==> config.mk <==
export PLATFORM = ihp-sg13g2
export DESIGN_NAME = prog_counter_tick
export DESIGN_NICKNAME = d
export VERILOG_FILES = /design/src/rtl/prog_counter_tick.sv
export SDC_FILE = /design/constraint.sdc
export NUM_CORES = 1
export LEC_CHECK = 0
export BUFFER_PORTS_ARGS = -buffer_cell sg13g2_buf_1
export CORE_UTILIZATION = 64
export DETAILED_ROUTE_END_ITERATION = 16
export GPL_TIMING_DRIVEN = 0
export PLACE_DENSITY = 0.95
export RECOVER_POWER = 50
export SLEW_MARGIN = 5
export SYNTH_ARGS = -nofsm -noshare
export SYNTH_HDL_FRONTEND = slang
export SYNTH_SLANG_ARGS = --single-unit
==> constraint.sdc <==
create_clock -name clk_in -period 2.3 [get_ports clk_in]
set_clock_uncertainty 0.15 [all_clocks]
set_input_delay 0.23 -clock clk_in [delete_from_list [all_inputs] [get_ports clk_in]]
set_output_delay 0.23 -clock clk_in [all_outputs]
set_load 0.01 [all_outputs]
==> src/rtl/prog_counter_tick.sv <==
// Programmable up/down/bounce/hold counter stepped by an in-domain prescaler tick.
// Counts, tick and terminal-count pulses are all registered for direct LED/ILA use.
module prog_counter_tick #(
  parameter int WIDTH   = 8,
  parameter int DIV     = 5000000,
  parameter int MOD_MAX = 255
) (
  input  logic             clk_in,
  input  logic             reset,
  input  logic             en,
  input  logic [1:0]       mode,
  input  logic             load,
  input  logic [WIDTH-1:0] load_val,
  output logic [WIDTH-1:0] count,
  output logic             tick,
  output logic             tc,
  output logic             dir
);

  localparam int DW = (DIV > 1) ? $clog2(DIV) : 1;
  localparam logic [DW-1:0]    LAST = DW'(DIV - 1);
  localparam logic [WIDTH-1:0] TOP  = WIDTH'(MOD_MAX);
  localparam logic [WIDTH-1:0] ONE  = WIDTH'(1);

  typedef enum logic [1:0] {
    UP     = 2'b00,
    DOWN   = 2'b01,
    BOUNCE = 2'b10,
    HOLD   = 2'b11
  } mode_t;

  logic [DW-1:0]    div_cnt;
  logic             step;
  logic [WIDTH-1:0] clamp;
  logic [WIDTH-1:0] nxt_cnt;
  logic             nxt_dir;
  logic             nxt_tc;

  // A step happens on the prescaler wrap edge only.
  assign step  = en && (div_cnt == LAST);
  assign clamp = (load_val > TOP) ? TOP : load_val;

  // Prescaler: free-runs while enabled, tick marks its wrap.
  always_ff @(posedge clk_in or posedge reset) begin
    if (reset) begin
      div_cnt <= '0;
      tick    <= 1'b0;
    end else if (en) begin
      if (step) begin
        div_cnt <= '0;
        tick    <= 1'b1;
      end else begin
        div_cnt <= div_cnt + DW'(1);
        tick    <= 1'b0;
      end
    end else begin
      tick <= 1'b0;
    end
  end

  // Next count/direction/terminal flag for a step in the current mode.
  always_comb begin
    nxt_cnt = count;
    nxt_dir = dir;
    nxt_tc  = 1'b0;
    unique case (mode_t'(mode))
      UP: begin
        nxt_dir = 1'b1;
        if (count == TOP) begin
          nxt_cnt = '0;
          nxt_tc  = 1'b1;
        end else begin
          nxt_cnt = count + ONE;
        end
      end
      DOWN: begin
        nxt_dir = 1'b0;
        if (count == '0) begin
          nxt_cnt = TOP;
          nxt_tc  = 1'b1;
        end else begin
          nxt_cnt = count - ONE;
        end
      end
      BOUNCE: begin
        if (dir) begin
          if (count == TOP) begin
            nxt_cnt = TOP - ONE;
            nxt_dir = 1'b0;
            nxt_tc  = 1'b1;
          end else begin
            nxt_cnt = count + ONE;
          end
        end else begin
          if (count == '0) begin
            nxt_cnt = ONE;
            nxt_dir = 1'b1;
            nxt_tc  = 1'b1;
          end else begin
            nxt_cnt = count - ONE;
          end
        end
      end
      HOLD: begin
        nxt_cnt = count;
      end
      default: begin
        nxt_cnt = count;
      end
    endcase
  end

  // Count state: load beats stepping; tc only on a terminal step.
  always_ff @(posedge clk_in or posedge reset) begin
    if (reset) begin
      count <= '0;
      dir   <= 1'b1;
      tc    <= 1'b0;
    end else if (load) begin
      count <= clamp;
      tc    <= 1'b0;
    end else if (step) begin
      count <= nxt_cnt;
      dir   <= nxt_dir;
      tc    <= nxt_tc;
    end else begin
      tc <= 1'b0;
    end
  end

endmodule
==> results of run 1 <==
[registers in the layout, indices dropped and copies added, names as in the netlist]
register,count
div_cnt,23
tick,1
count,8
tc,1
dir,1
[cell families after synthesis]
family	after synthesis	synth area share (%)
XOR/XNOR	27	9.38
AO/OA/AOI/OAI	53	12.9
AND/OR/NAND/NOR	127	28.3
buffers and inverters	34	7.81
multiplexers	4	1.74
flip-flops	34	39.8
[critical path, delay by kind of cell (launching register included)]
| kind | cells | cell delay (ns) |
|---|---|---|
| buffers and inverters | 4 | 0.48 |
| multiplexers | 2 | 0.30 |
| AND/OR/NAND/NOR | 2 | 0.41 |
| AO/OA/AOI/OAI | 2 | 0.27 |
| flip-flops | 1 | 0.20 |
[synthesized netlist by cell type, types with 5 or more instances]
library cell and n:
a21o_1 6, a21oi_1 14, a221oi_1 5, a22oi_1 6, and2_1 15, and4_1 7, buf_1 11, buf_8 6
dfrbpq_1 34, inv_1 15, nand2_1 29, nand3_1 11, nand4_1 7, nor2_1 18, nor2b_1 7, nor3_1 11
nor4_1 7, o21ai_1 22, xnor2_1 21, xor2_1 6
[power by group through the flow]
stage	clock [mW]	combinational [mW]	sequential, mW
final	0.296	0.185	0.922
after global routing	0.327	0.201	0.928
after CTS	0.301	0.183	0.922
after detailed placement	0	0.182	0.931
after global placement	0	0.165	0.927
after floorplan	0	0.131	0.923
[layout make-up]
class,count,area [µm²]
fillers,296,1720
plain buffers,19,245
inverters,15,81.6
flip-flops and latches,34,1670
clock inverters,6,32.7
clock buffers,9,131
repair buffers,41,298
multi-input cells,211,2190
[how the worst min path moves through the flow]
stage / from / to / slack, ns
after floorplan: div_cnt[5] / div_cnt[5] / 0.11
after global placement: div_cnt[5] / div_cnt[5] / 0.12
after detailed placement: div_cnt[5] / div_cnt[5] / 0.13
after CTS: load_val[2] / count[2] / 0.02
after global routing: load_val[3] / count[3] / 0.03
final: load_val[3] / count[3] / 0.03
[per-stage QoR]
stage	total power [mW]	cell area, µm²
after floorplan	1.05	4180
after global placement	1.09	4340
after detailed placement	1.11	4480
after CTS	1.41	4640
after global routing	1.46	4640
final	1.40	4640
[metal layers]
metal	vias to the layer above	GRT usage, %
Metal4	2	0.176
Metal5	-	0
Metal1	1107	-
Metal3	86	12.3
Metal2	940	21.2
==> results.yml, run 1 <==
final_layout:
  diodes: 0
  drive_gt1_share_pct: 6.57
  num-nets-final: 345
  final_common_cell: "buf_1"
  area_growth_pct: 11.0
  most-common-layout-cells: "52 x buf_1, 34 x dfrbpq_1, 29 x nand2_1, 22 x o21ai_1"
  fin_cells: 335
  fin_util_pct: 72.9
floorplanning:
  die_x_um: 116
  coreArea_um2: 6360
  n_tap_cell: 0
  initial_utilization_pct: 65.7
  pin_count: 25
  dieArea_um2: 13400
  dieHeight_um: 116
  rows: 21
sta:
  max_freq_mhz: 516
  slew-limit-headroom_pct: 86.8
  setup_viol: 0
  rsz0062_at_grt: "no"
  finalSetupTns_ns: 0
  min_period_ns: 1.94
  fin_ws_ns: 0.364
  drv_fanout: 0
  worst_pin_slew_ns: 0.331
  fin_crit_sh_pct: 84.2
  slew_viol_final: 0
  finalHoldViolations: 0
  holdWs_ns: 0.0254
grt:
  grt_max_degree: 9
  grt_use_total_pct: 8.11
  grt_pass1_wl_um: 12600
  antenna_found_initial: 0
  grt_pass1_vias: 2106
  overflow: 0
worst_setup_path:
  crit_start: "count[0]"
  crit_end: "count[6]"
  crit_path_cell_trace: "buf_8 -> buf_1 -> and4_1 -> buf_8 -> buf_1 -> nand3_1 -> mux2_1 -> mux2_1 -> a221oi_1 -> a221oi_1"
  r2r_cells: 10
  r2r-start: "count[0]"
  crit_arrival_ns: 1.87
  cp-end-kind: "register"
  crit_type: "register to register"
  start_kind: "register"
  r2r_slack_ns: 0.36
  cp_slowest_cell: "nand3_1"
  cp_max_fo: 8
  cpPeakStageDelay_ns: 0.21
  timing.rr.end: "count[6]"
  cp.required_ns: 2.23
yosys:
  synth_top_area_share_pct: 39.8
  synth_area_um2: 4180
  yosysWarnings: 1
  yosys-top-cells-area: "dfrbpq_1 40%, xnor2_1 7.3%, nand2_1 5.0%, o21ai_1 4.8%, buf_8 3.4%"
  synthFlopType: "dfrbpq_1"
  synth-seq-area-share_pct: 39.8
  yosysTopAreaCell: "dfrbpq_1"
  netlist_instances: 279
  synth.ff_latch_count: 34
  synth_fp_nets: 293
  yosysUniqueCellTypes: 32
  syn_area_per_cell_um2: 15.0
clocking:
  cts_hold_buf: 0
  cts-root-buf: "buf_4"
  cts.sinks: 34
  cts_setup_buffers: 0
  clock_path_buffers: 2
  postCtsResizedCells: 0
  clkSlewWorstSetupHoldPaths_ns: 0.04
  cts_tree: "built"
  htreeDepth: 3
  clk_latency_ns: 0.22
  numCtsBuffers: 9
detailed_routing:
  routed-wl-metal3_um: 3400
  drt-total-wl_um: 7680
  wl_metal2_um: 3830
  avgViaCountPerCell: 6.37
  dr_wl_metal4_um: 429
  wl_per_cell_um: 22.9
  first_iter_violations: 158
  drtPass1Iterations: 4
  num_vias: 2135
  final_antenna_net_count: 0
  top_layer: "Metal5"
  drc_errors: 0
power_and_ir_drop:
  combPwrFrac_pct: 13.2
  p_int_mw: 1.12
  ir_drop_mv: 3.83
  netSwitchingFraction_pct: 20.3
  clockPowerShare_pct: 21.1
  p_sw_mw: 0.285
  power_density_nw_per_um2: 302
  p_leak_nw: 132
  seqPwrFrac_pct: 65.8
min_path:
  min_path_cells: 3
  hp-class: "input pin to register"
placement:
  portBuffers: 22
  globalplace.congestion: 0.500
  dp_slack_ns: 0.380
  post-dp-hpwl_um: 6100
  placedCellCount: 320
run_status:
  outcome: "finished, final reports clean"
run:
  cap_violations: 0
(Power assumes the default switching activity.)
==> run 2, diff against run 1 <==
CORE_UTILIZATION = 54   (was 64)
PLACE_DENSITY = 0.86   (was 0.95)
clock period = 1.7 ns   (was 2.3 ns; I/O delays follow)
==> results.yml, run 2 (synthesis gave the netlist of run 1 again) <==
clocking:
  cts-root-buf: "buf_4"
  cts_tree: "built"
  clock_path_buffers: 2
  cts.sinks: 34
  numCtsBuffers: 9
  clk_latency_ns: 0.23
  htreeDepth: 3
  clkSlewWorstSetupHoldPaths_ns: 0.04
grt:
  grt_pass1_vias: 2153
  grt_max_degree: 9
  grt_use_total_pct: 7.19
  overflow: 0
  antenna_found_initial: 0
  grt_pass1_wl_um: 12800
worst_setup_path:
  crit_end: "count[6]"
  cp.required_ns: 1.65
  cp_slowest_cell: "dfrbpq_1"
  cp-end-kind: "register"
  r2r-start: "count[0]"
  crit_path_cell_trace: "buf_8 -> buf_2 -> nor4_2 -> buf_2 -> buf_1 -> and2_1 -> o21ai_1 -> mux2_1 -> a221oi_1 -> a221oi_1"
  crit_family: "buffers and inverters"
  start_kind: "register"
  r2r_slack_ns: 0.08
  crit_arrival_ns: 1.57
  crit_type: "register to register"
  timing.rr.end: "count[6]"
  r2r_cells: 10
  cpPeakStageDelay_ns: 0.20
  crit_start: "count[0]"
  cp.depth: 10
  cp_max_fo: 8
  cp_num_buf_inv: 4
floorplanning:
  initial_utilization_pct: 57.5
  die_x_um: 123
  dieHeight_um: 123
  n_tap_cell: 0
  coreArea_um2: 7260
  dieArea_um2: 15100
  pin_count: 25
  rows: 22
final_layout:
  final_area_um2: 4890
  largest_reg_flops: 23
  drive_gt1_share_pct: 9.07
  diodes: 0
  regMostFlops: "div_cnt"
  fin_cells: 353
  final_common_cell: "buf_1"
  most-common-layout-cells: "54 x buf_1, 33 x dfrbpq_1, 28 x nand2_1, 22 x o21ai_1"
  num-nets-final: 363
  reg_top3: "div_cnt: 23 flops, count: 8 flops"
  fin_util_pct: 67.4
  n_fill_cell: 344
  area_growth_pct: 17.1
placement:
  placed_area_um2: 4480
  placedCellCount: 320
  dp_slack_ns: -0.124
  portBuffers: 22
  post-dp-hpwl_um: 5900
  globalplace.congestion: 0.491
run:
  cap_violations: 0
detailed_routing:
  drt-total-wl_um: 7810
  dr_wl_metal4_um: 394
  routed-wl-metal3_um: 3400
  drc_errors: 0
  num_vias: 2229
  drtPass1Iterations: 4
  wl_per_cell_um: 22.1
  wl_metal2_um: 3960
  final_antenna_net_count: 0
  avgViaCountPerCell: 6.31
  top_layer: "Metal5"
  first_iter_violations: 112
sta:
  slew_viol_final: 0
  setup_viol: 0
  fin_ws_ns: 0.0789
  fin_crit_sh_pct: 95.4
  holdWs_ns: 0.0101
  worst_pin_slew_ns: 0.253
  slew-limit-headroom_pct: 89.9
  min_period_ns: 1.62
  finalHoldViolations: 0
  drv_fanout: 0
  max_freq_mhz: 617
  finalSetupTns_ns: 0
run_status:
  outcome: "finished, final reports clean"
power_and_ir_drop:
  total_power_mw: 1.91
  power_density_nw_per_um2: 391
  p_leak_nw: 181
  ir_drop_mv: 2.21
min_path:
  min_path_cells: 3
  hp-class: "input pin to register"
## run 2: changes by cell type in the layout (fill, tap and decap cells not counted)
cell,delta
buf_2,+6
dfrbpq_1,-1
nand2_2,+1
nand2_1,-1
nor2b_2,+1
buf_1,+2
nor2b_1,-1
dlygate4sd3_1,+10
nor4_2,+1
nor4_1,-1
dfrbpq_2,+1
## run 2: final cells by class
| class | count | area (µm²) | share of cell area [%] |
|---|---|---|---|
| Multi-Input combinational cell | 211 | 2210 | 45.1 |
| Sequential cell | 34 | 1670 | 34.1 |
| Timing Repair Buffer | 59 | 530 | 10.8 |
| Buffer | 19 | 245 | 5.01 |
| Clock buffer | 9 | 131 | 2.67 |
| Inverter | 15 | 81.6 | 1.67 |
| Clock inverter | 6 | 32.7 | 0.667 |
## run 2: metal layers
metal   global-route usage, %  vias to the layer above
Metal2                   18.4                     1014
Metal1                      -                     1133
Metal5                      0                        -
Metal4                 0.0611                        5
Metal3                   11.2                       77
## run 2: report_power, final
| part | internal [mW] | switching [mW] |
|---|---|---|
| combinational | 0.134 | 0.130 |
| clock | 0.204 | 0.199 |
| sequential | 1.19 | 0.0572 |
| total | 1.53 | 0.387 |
## run 2: worst min-delay path, stage by stage
cell and delay (ns):
buf_1 0.07, nand2_1 0.05, xnor2_1 0.06
## run 2: how the worst min path moves through the flow
stage                     start           to  slack (ns)
floorplan                    en   div_cnt[0]         0.1
global placement     div_cnt[5]   div_cnt[5]        0.12
detailed placement  div_cnt[17]  div_cnt[17]        0.13
CTS                        load     count[6]        0.01
global route                 en   div_cnt[1]        0.02
finish                       en   div_cnt[1]        0.01
## run 2: repair_timing
| item | CTS | global route |
|---|---|---|
| endpoints found under the setup margin | 5 | 8 |
| gates resized for setup | 2 | 7 |
| setup buffers | 1 | 7 |
| endpoints found under the hold margin | 9 | 1 |
| hold buffers | 9 | 1 |
| pin swaps | 1 | 2 |
